--- src/rtl/ifc_driver.sv ---
// ifc_driver: command-driven stepper that walks an (X, Y, Q) interface
// toward a combinational responder, accumulating the returned Z values.
//
// Ports:
//   clk, rst            sole clock; asynchronous active-high reset
//   cmd_valid/ready     command handshake (ready only in IDLE, outside reset)
//   cmd_x0, cmd_y0      initial X / Y values
//   cmd_step            Q value held for the run; also the per-step X increment
//   cmd_count           number of steps (0 -> straight to DONE, empty result)
//   ifc_x, ifc_y, ifc_q interface fields presented to the responder
//   ifc_z               responder result, combinational from ifc_x/y/q
//   res_valid/ready     result handshake (valid while in DONE)
//   res_sum             wrapping sum of the sampled Z values
//   res_xor             XOR of the sampled Z values
//   busy                high in RUN and DONE
module ifc_driver #(
    parameter int unsigned CNT_W = 8,
    parameter int unsigned ACC_W = 24
) (
    input  logic             clk,
    input  logic             rst,
    input  logic             cmd_valid,
    output logic             cmd_ready,
    input  logic [15:0]      cmd_x0,
    input  logic [15:0]      cmd_y0,
    input  logic [7:0]       cmd_step,
    input  logic [CNT_W-1:0] cmd_count,
    output logic [15:0]      ifc_x,
    output logic [15:0]      ifc_y,
    output logic [7:0]       ifc_q,
    input  logic [15:0]      ifc_z,
    output logic             res_valid,
    input  logic             res_ready,
    output logic [ACC_W-1:0] res_sum,
    output logic [15:0]      res_xor,
    output logic             busy
);

    typedef enum logic [1:0] {
        IDLE = 2'd0,
        RUN  = 2'd1,
        DONE = 2'd2
    } state_t;

    state_t             state;
    state_t             state_n;
    logic [CNT_W-1:0]   cnt;
    logic [CNT_W-1:0]   cnt_n;
    logic [15:0]        x_n;
    logic [15:0]        y_n;
    logic [7:0]         q_n;
    logic [ACC_W-1:0]   sum_n;
    logic [15:0]        xor_n;

    // Status decodes of the state register; ready is also gated by reset
    assign cmd_ready = (state == IDLE) && !rst;
    assign busy      = (state != IDLE);
    assign res_valid = (state == DONE);

    // State and datapath registers
    always_ff @(posedge clk or posedge rst) begin
        if (rst) begin
            state   <= IDLE;
            cnt     <= '0;
            ifc_x   <= '0;
            ifc_y   <= '0;
            ifc_q   <= '0;
            res_sum <= '0;
            res_xor <= '0;
        end else begin
            state   <= state_n;
            cnt     <= cnt_n;
            ifc_x   <= x_n;
            ifc_y   <= y_n;
            ifc_q   <= q_n;
            res_sum <= sum_n;
            res_xor <= xor_n;
        end
    end

    // Next-state and datapath update
    always_comb begin
        state_n = state;
        cnt_n   = cnt;
        x_n     = ifc_x;
        y_n     = ifc_y;
        q_n     = ifc_q;
        sum_n   = res_sum;
        xor_n   = res_xor;

        case (state)
            IDLE: begin
                if (cmd_valid && cmd_ready) begin
                    x_n     = cmd_x0;
                    y_n     = cmd_y0;
                    q_n     = cmd_step;
                    cnt_n   = cmd_count;
                    sum_n   = '0;
                    xor_n   = '0;
                    state_n = (cmd_count == '0) ? DONE : RUN;
                end
            end
            RUN: begin
                // Z reflects the current X/Y/Q; sample it, then advance the walk
                sum_n = res_sum + ACC_W'(ifc_z);
                xor_n = res_xor ^ ifc_z;
                x_n   = ifc_x + 16'(ifc_q);
                y_n   = ifc_y - 16'd1;
                cnt_n = cnt - CNT_W'(1);
                if (cnt == CNT_W'(1)) begin
                    state_n = DONE;
                end
            end
            DONE: begin
                if (res_ready) begin
                    state_n = IDLE;
                end
            end
            default: begin
                state_n = IDLE;
            end
        endcase
    end

endmodule

--- config.mk ---
export PLATFORM = asap7
export DESIGN_NAME = ifc_driver
export DESIGN_NICKNAME = d
export VERILOG_FILES = /design/src/rtl/ifc_driver.sv
export SDC_FILE = /design/constraint.sdc
export NUM_CORES = 1
export LEC_CHECK = 0
export BUFFER_PORTS_ARGS = -buffer_cell BUFx2_ASAP7_75t_R
export CAP_MARGIN = 30
export CORE_MARGIN = 1.5
export CORE_UTILIZATION = 50
export CORNER = TC
export CTS_BUF_LIST = BUFx16f_ASAP7_75t_R
export DETAILED_ROUTE_END_ITERATION = 8
export GPL_ROUTABILITY_DRIVEN = 0
export GPL_TIMING_DRIVEN = 1
export PLACE_DENSITY = 0.78
export SYNTH_ARGS = -nofsm -noshare
export SYNTH_HDL_FRONTEND = slang
export SYNTH_SLANG_ARGS = --single-unit
--- constraint.sdc ---
# times in ps, capacitances in fF
create_clock -name clk -period 360 [get_ports clk]
set_clock_uncertainty 5 [all_clocks]
set_input_delay 72 -clock clk [delete_from_list [all_inputs] [get_ports clk]]
set_output_delay 72 -clock clk [all_outputs]
set_load 2 [all_outputs]
Yosys cells after proc, flatten, opt, wreduce, memory -nomap -nowiden
Cells that the tools add are included.
- bitwise operators: 1
- reduce and logical (&&, ||, !) cells: 10
- eq/ne operators: 6
- muxes and demuxes: 15
- add/sub/neg operators: 4
- operators with widths (kind ; count):
    $pmux W16 S2 ; 3
    $mux W16 ; 3
    $pmux W24 S2 ; 1
    $add A24 B16 Y24 ; 1
    $mux W24 ; 1
    $add A16 B8 Y16 ; 1
    $pmux W8 S2 ; 1
    $sub A16 B1 Y16 const B ; 1
    $xor A16 B16 Y16 ; 1
    $eq A8 B1 Y1 const B ; 1
    $logic_not A8 Y1 ; 1
    $mux W2 ; 4
    $mux W8 ; 1
    $sub A8 B1 Y8 const B ; 1
    $pmux W2 S3 ; 1
    $ne A2 B1 Y1 const B ; 2
    $reduce_and A2 Y1 ; 2
    $reduce_bool A2 Y1 ; 2
    $reduce_and A3 Y1 ; 1
    $eq A2 B1 Y1 const B ; 1
    $eq A2 B2 Y1 const B ; 1
    $logic_and A1 B1 Y1 ; 2
    $logic_not A2 Y1 ; 1
    $ne A2 B2 Y1 const B ; 1
    $logic_not A1 Y1 ; 1
- logic and storage cells: 43
- register bits: 90
- output and inout bits: 83
- input bits: 68

Logic depth before layout (Yosys ltp)
Gate-level depths: netlist (run 1).
- depth after elaboration: 5
- mapped depth: 12
- mapped depth without buffers: 11

Worst setup path before layout (run 1)
Ideal clock, no wire load.
- path type: flip-flop to flip-flop
- start point: register ifc_x[1]
- end point: register ifc_x[15]
- setup slack: -51.2 ps
- stages on the path, launching flop included: 11
- data arrival time: 385.7 ps
- path buffers: 0
- data required time: 334.5 ps
- setup time: 20.5 ps
- clock period less this slack: 411.2 ps
- cell sequence: DFFASRHQNx1 -> INVx1 -> FAx1 -> MAJx2 -> MAJx2 -> AO211x2 -> AO21x2 -> OR5x1 -> NOR2x1 -> AND4x1 -> AO221x2
- longest elaborated chain between the ends: 2
- RTL lines (item ; RTL line ; RTL):
    start, declared ; 28 ; output logic [15:0] ifc_x,
    start signal, assigned ; 73 ; ifc_x <= x_n;
    $add A16 B8 Y16 ; 107 ; x_n = ifc_x + 16'(ifc_q);
    $pmux W16 S2 ; 91 ; case (state)
Every way passes these cells.
A chain may end at the register's enable or synchronous reset.

Worst setup path in the final report (run 1)
- start point: register ifc_x[0]
- end point: register ifc_x[13]
The elaborated chain is that of the path after synthesis.

==> results of run 1 <==
## report_power, final
part	internal, W	total [W]	switching, W
registers	0.000481	0.000616	0.000135
logic	0.000812	0.00162	0.000813
clock network	0.000178	0.000303	0.000125
## worst paths after layout
path                            startpoint          to  cells after the start
min in group clk                 cmd_y0[1]    ifc_y[1]                      3
worst min register to register      cnt[5]      cnt[5]                      1
worst max register to register    ifc_x[0]   ifc_x[13]                     11
max in group asynchronous              rst  res_sum[0]                      3
worst min-delay path                   rst    ifc_q[2]                      2
worst max-delay path              ifc_x[0]   ifc_x[13]                     11
## final cells by class
type | count | area (um2)
Timing Repair Buffer | 224 | 17.9
Clock inverter | 7 | 0.467
Tap cell | 100 | 2.92
Inverter | 105 | 4.80
Sequential cell | 90 | 34.1
Multi-Input combinational cell | 490 | 53.3
Clock buffer | 9 | 2.89
Tie cell | 90 | 3.94
Fill cell | 1041 | 65.6
## metrics by stage
step	setup slack, ps	cell area [um2]
floorplan	-40.1	99.7
global placement	-35.2	116
detailed placement	-38.2	116
CTS	-28.5	120
global route	-39.9	120
finish	-27.6	120
## cell families after synthesis
family / share of synthesized area (%)
other cells: 0.0458
fa+ha+maj: 2.35
compound gates: 30.3
buf+inv: 8.59
xor+xnor: 4.20
simple gates: 18.8
flops: 35.7
## cell usage after synthesis, types with 2 or more instances
master	count	share of area, %
AND2x2_ASAP7_75t_R	32	2.9
AND3x1_ASAP7_75t_R	54	4.9
AND4x1_ASAP7_75t_R	11	1.2
AND5x1_ASAP7_75t_R	3	0.37
AO211x2_ASAP7_75t_R	2	0.49
AO21x1_ASAP7_75t_R	91	8.3
AO221x1_ASAP7_75t_R	11	1.7
AO222x2_ASAP7_75t_R	5	0.92
AO22x1_ASAP7_75t_R	17	2.3
AO31x2_ASAP7_75t_R	5	1.2
AO32x1_ASAP7_75t_R	11	1.3
AOI211x1_ASAP7_75t_R	5	0.92
AOI21x1_ASAP7_75t_R	17	2.1
AOI221x1_ASAP7_75t_R	2	0.43
AOI22x1_ASAP7_75t_R	2	0.31
BUFx2_ASAP7_75t_R	39	3.0
BUFx3_ASAP7_75t_R	6	0.55
DFFASRHQNx1_ASAP7_75t_R	90	36
FAx1_ASAP7_75t_R	2	0.43
INVx1_ASAP7_75t_R	97	4.4
INVx2_ASAP7_75t_R	6	0.37
INVx3_ASAP7_75t_R	2	0.15
MAJx2_ASAP7_75t_R	14	1.9
NAND2x1_ASAP7_75t_R	27	2.5
NOR2x1_ASAP7_75t_R	15	1.4
OA211x2_ASAP7_75t_R	18	2.2
OA21x2_ASAP7_75t_R	29	3.1
OA22x2_ASAP7_75t_R	2	0.31
OAI21x1_ASAP7_75t_R	31	3.8
OAI22x1_ASAP7_75t_R	3	0.46
OR2x2_ASAP7_75t_R	14	1.3
OR3x1_ASAP7_75t_R	25	2.3
OR4x1_ASAP7_75t_R	4	0.43
OR5x1_ASAP7_75t_R	3	0.37
XNOR2x2_ASAP7_75t_R	20	3.4
XOR2x2_ASAP7_75t_R	5	0.84
## registers in the layout (all words and copies together), names as in the netlist
name / flops
res_sum: 24
ifc_x: 16
ifc_y: 16
res_xor: 16
cnt: 8
ifc_q: 8
state: 2
## what timing repair did
| action | in CTS | in global routing |
|---|---|---|
| setup buffers | 6 | 3 |
| gates resized for setup | 1 | 3 |
| gates cloned | 1 | 0 |
| endpoints found under the hold margin | 0 | 0 |
| setup endpoints to repair | 13 | 14 |
| pin swaps | 12 | 4 |
## per-layer routing
metal  global-route usage (%)  share of wire (%)  vias up
M3                       19.9                 49      567
M4                       2.69                 11      112
M5                       2.72                3.8        0
M7                          0                  0        -
M1                          -                  -     3034
M2                       23.1                 36     4469
M6                          0                  0        0
## critical path, stage by stage (launching register included)
cell	delay, ps
DFFASRHQNx1_ASAP7_75t_R	62
NOR2x1_ASAP7_75t_R	20
FAx1_ASAP7_75t_R	24
MAJx2_ASAP7_75t_R	33
MAJx2_ASAP7_75t_R	31
AO211x2_ASAP7_75t_R	26
AO21x2_ASAP7_75t_R	25
OR5x1_ASAP7_75t_R	61
NOR2x1_ASAP7_75t_R	24
BUFx3_ASAP7_75t_R	22
AOI21x1_ASAP7_75t_R	8
OA211x2_ASAP7_75t_R	37
==> results.py, run 1 <==
metrics = {
    "finish": {
        "final_core_utilization_pct": 64.7,
        "finish.cell_count_without_fillers": 1115,
        "post_route_cells_drive_above_1_share_pct": 39.8,
        "layout_area_overhead_pct": 25.9,
        "layout.cells.most_common_list": "BUFx2_ASAP7_75t_R (150), INVx1_ASAP7_75t_R (96), AO21x1_ASAP7_75t_R (91)",
        "antennaDiodeCount": 0,
        "layout.cells.most_common": "BUFx2_ASAP7_75t_R",
        "finalNetCount": 1080,
    },
    "synthesis": {
        "async_reset_ff_share_pct": 100,
        "netlist_instances": 732,
        "synth_cell_area_um2": 95.6,
        "ys_types": 48,
        "synth_top_flop_cell": "DFFASRHQNx1_ASAP7_75t_R",
        "ys_seq_elements": 90,
        "avgSynthCellArea_um2": 0.131,
        "ys_seq_area_share_pct": 35.7,
        "ys_warn_count": 1,
    },
    "flow_run": {
        "max_cap_viol_count": 0,
    },
    "sta": {
        "hold_slack_final_ps": 41.7,
        "final-max-slew-violation-count": 0,
        "final_critical_path_setup_slack_ps": -27.6,
        "finalHoldViolCount": 0,
        "post-route-min-period_ps": 388,
        "worstMarginPinSlew_ps": 102,
        "layout_worst_path_cycle_share_pct": 108,
        "setup-violations-final": 13,
        "timing.fmax_mhz": 2580,
        "rsz0062_at_grt": "true",
        "maxSlewHeadroom_pct": 68.0,
        "finalSetupTns_ps": -194,
    },
    "clocking": {
        "clock_tree_from_tritoncts": "built",
        "clock_root_buffer": "BUFx16f_ASAP7_75t_R",
        "worst_skew_pair.late_latency_ps": 49,
        "cts.path.max_buffers": 2,
        "htree_num_levels": 3,
        "number_of_clock_sinks_seen_by_cts": 90,
        "cts-buffers-inserted": 9,
        "cts_hold_buffers": 0,
        "clkTransAtPathRegs_ps": 14,
    },
    "floorplanning": {
        "initial_utilization_pct": 51.4,
        "die_height_um": 16.8,
        "area_of_the_placeable_core_um2": 186,
        "dieArea_um2": 283,
        "top_level_ports": 151,
        "die-width_um": 16.8,
        "num_rows": 50,
    },
    "outcome": {
        "status": "finished with violations",
        "violations": "negative setup slack",
    },
    "routing": {
        "firstDrtPassIters": 4,
        "vias": 8182,
        "totalWireLength_um": 2370,
        "route.layer.m2.wl_um": 853,
        "drtAntennaViolNets": 0,
        "m4WireLength_um": 271,
        "routedWlPerCell_um": 2.12,
        "post-route-drc-count": 0,
        "vias_per_cell": 7.34,
        "m3_length_um": 1150,
        "initialDrtViolationCount": 192,
    },
    "global_routing": {
        "grt_pass1_vias": 7334,
        "grt_use_total_pct": 9.95,
        "grt_pass1_wl_um": 3710,
        "grt_start_max_net_pins": 41,
        "gr-total-overflow": 0,
    },
    "critical_path": {
        "type_of_the_setup_path_with_the_least_slack": "flip-flop to flip-flop",
        "critPathCaptureType": "flip-flop",
        "worst_ep_required_time_ps": 395,
        "r2r_slack_ps": -28,
        "critical_path_peak_fanout": 5,
        "worst-endpoint-arrival_ps": 423,
        "worst_setup_path_start_kind": "flip-flop",
    },
    "worst_hold_path": {
        "min-delay-path-class": "primary input to async pin",
    },
    "place": {
        "numPlacedInstances": 1089,
        "numPortBuffers": 150,
        "dp_hpwl_um": 1800,
    },
    "power_and_ir_drop": {
        "cellLeakagePower_nw": 87.3,
        "power.density_mw_per_mm2": 21100,
        "fin_total_pwr_w": 0.00254,
        "vdd_ir_drop_max_v": 0.00609,
    },
}
Power figures use the tool's default switching activity.
==> run 2: changes to the inputs <==
Clock period 360 ps to 330 ps, I/O delays scaled along.
==> run 2 against run 1 <==
Compared with the run above:
- critical endpoint unchanged
- clock-buffer cell count is the same
- critical path depth did not move
- largest cell class unchanged
- worst hold slack worse by 5.5 ps
- total power rose by 13%
- design area is 3.9% higher
- largest power group unchanged
- the flow still finishes with violations (negative setup slack)
- global-route usage is 0.14 points higher
- die area unchanged
- worst setup slack got worse by 34 ps
- sequential power rose by 7.8%
==> results.py, run 2 (same netlist as run 1, synthesis figures left out) <==
metrics = {
    "routing": {
        "routedWlPerCell_um": 2.09,
        "drtAntennaViolNets": 0,
        "vias": 8409,
        "vias_per_cell": 7.27,
        "totalWireLength_um": 2420,
        "initialDrtViolationCount": 216,
        "post-route-drc-count": 0,
        "firstDrtPassIters": 4,
    },
    "finish": {
        "post_route_cells_drive_above_1_share_pct": 42.8,
        "finalNetCount": 1121,
        "layout.cells.most_common_list": "BUFx2_ASAP7_75t_R (150), BUFx3_ASAP7_75t_R (97), INVx1_ASAP7_75t_R (94)",
        "top_register": "res_sum",
        "antennaDiodeCount": 0,
        "largest_register_ff_count": 24,
        "layout_area_overhead_pct": 30.9,
        "layout.cells.most_common": "BUFx2_ASAP7_75t_R",
    },
    "power_and_ir_drop": {
        "cellLeakagePower_nw": 94.1,
        "power.density_mw_per_mm2": 23100,
        "vdd_ir_drop_max_v": 0.00672,
    },
    "floorplanning": {
        "initial_utilization_pct": 51.4,
        "top_level_ports": 151,
        "dieArea_um2": 283,
        "die-width_um": 16.8,
        "die_height_um": 16.8,
        "num_rows": 50,
        "area_of_the_placeable_core_um2": 186,
    },
    "critical_path": {
        "critical_path_peak_fanout": 5,
        "worst-endpoint-arrival_ps": 427,
        "crit_path_cell_trace": "NOR2x1 -> FAx1 -> MAJx2 -> MAJx2 -> AO211x2 -> AO21x2 -> OR5x1 -> NOR2x1 -> BUFx3 -> AOI21x1 -> OA211x2",
        "slowest_delay_ps": 63,
        "type_of_the_setup_path_with_the_least_slack": "flip-flop to flip-flop",
        "critPathCaptureType": "flip-flop",
        "worst_setup_path_start_kind": "flip-flop",
        "path_buf_inv": 1,
        "cpMaxStageDelayCell": "DFFASRHQNx1_ASAP7_75t_R",
        "path_delay_family": "simple AND/OR/NAND/NOR gates",
        "worst_ep_required_time_ps": 365,
    },
    "global_routing": {
        "grt_pass1_vias": 7537,
        "grt_busiest_layer": "M2",
        "grt_pass1_wl_um": 3760,
        "globalRoutem4Util_pct": 3.68,
        "grt_start_max_net_pins": 57,
        "gr-total-overflow": 0,
        "grt.m3_usage_pct": 19.9,
        "grt_use_m2_pct": 22.9,
        "grt_use_total_pct": 10.1,
    },
    "sta": {
        "hold_slack_final_ps": 36.2,
        "timing.fmax_mhz": 2550,
        "finalHoldViolCount": 0,
        "layout_worst_path_cycle_share_pct": 119,
        "worstMarginPinSlew_ps": 116,
        "post-route-min-period_ps": 392,
        "final_critical_path_setup_slack_ps": -61.5,
        "maxSlewHeadroom_pct": 63.6,
        "final-max-slew-violation-count": 0,
        "setup-violations-final": 24,
        "rsz0062_at_grt": "true",
    },
    "clocking": {
        "clock_tree_from_tritoncts": "built",
        "cts.path.max_buffers": 2,
        "clock_root_buffer": "BUFx16f_ASAP7_75t_R",
        "cts-buffers-inserted": 9,
        "htree_num_levels": 3,
        "worst_skew_pair.late_latency_ps": 49,
        "clkTransAtPathRegs_ps": 13,
        "number_of_clock_sinks_seen_by_cts": 90,
    },
    "place": {
        "numPortBuffers": 150,
        "dp_hpwl_um": 1840,
        "pre_cts_ws_ps": -70.9,
    },
    "outcome": {
        "status": "finished with violations",
        "violations": "negative setup slack",
    },
    "worst_hold_path": {
        "min-delay-path-class": "primary input to flip-flop",
    },
    "flow_run": {
        "max_cap_viol_count": 0,
    },
}
run 2: worst register-to-register path: cells and delay by family (launching register included):
| kind | cells | stage delay [ps] |
|---|---|---|
| DFF | 1 | 63 |
| buffers and inverters | 1 | 22 |
| and+or+nand+nor | 3 | 104 |
| AOI/OAI and AO/OA | 4 | 99 |
| adders and majority gates | 3 | 89 |
run 2: worst paths after layout:
check                           cells past startpoint  slack (ps)     endpoint       from
min in group asynchronous                           2          43    ifc_y[15]        rst
worst max-delay path                               11         -62    ifc_x[13]   ifc_x[0]
worst min register to register                      1          61       cnt[5]     cnt[5]
worst max register to register                     11         -62    ifc_x[13]   ifc_x[0]
max in group asynchronous                           3         182  res_xor[11]        rst
worst min-delay path                                3          36     ifc_y[1]  cmd_y0[1]
run 2: final cells by class:
class | instances | area, um2
clock inverters | 7 | 0.569
well taps | 100 | 2.92
repair buffers | 265 | 22.2
inverters | 105 | 4.80
tie cells | 90 | 3.94
fillers | 994 | 60.9
clock buffers | 9 | 2.89
flip-flops and latches | 90 | 34.1
multi-input cells | 490 | 53.7
run 2: where the power goes:
part | leakage, nW | switching, W | internal [W] | total (W)
Sequential | 15.2 | 0.000140 | 0.000524 | 0.000664
Combinational | 73.7 | 0.000918 | 0.000963 | 0.00188
Clock | 5.24 | 0.000144 | 0.000197 | 0.000340
run 2: routing by layer:
metal,routed length (um),vias to the layer above
M7,0,-
M6,0,0
M5,89,0
M4,332,96
M3,1140,631
M2,860,4567
M1,-,3115
run 2: through the flow:
step	util (%)	std cells	setup TNS (ps)	area [um2]	power [W]
floorplan	-	821	-701	99.8	0.00201
global placement	64.5	1126	-853	120	0.00247
detailed placement	64.5	1126	-910	120	0.00249
CTS	67.0	1152	-686	125	0.00287
global route	67.3	1156	-887	125	0.00299
finish	67.3	1156	-681	125	0.00289
run 2: what timing repair did:
| item | 4_1_cts | 5_1_grt |
|---|---|---|
| pin swaps | 27 | 15 |
| cloned | 1 | 0 |
| setup buffers | 10 | 7 |
| gates resized for setup | 8 | 3 |
| setup endpoints to repair | 24 | 26 |
| hold buffers | 0 | 0 |
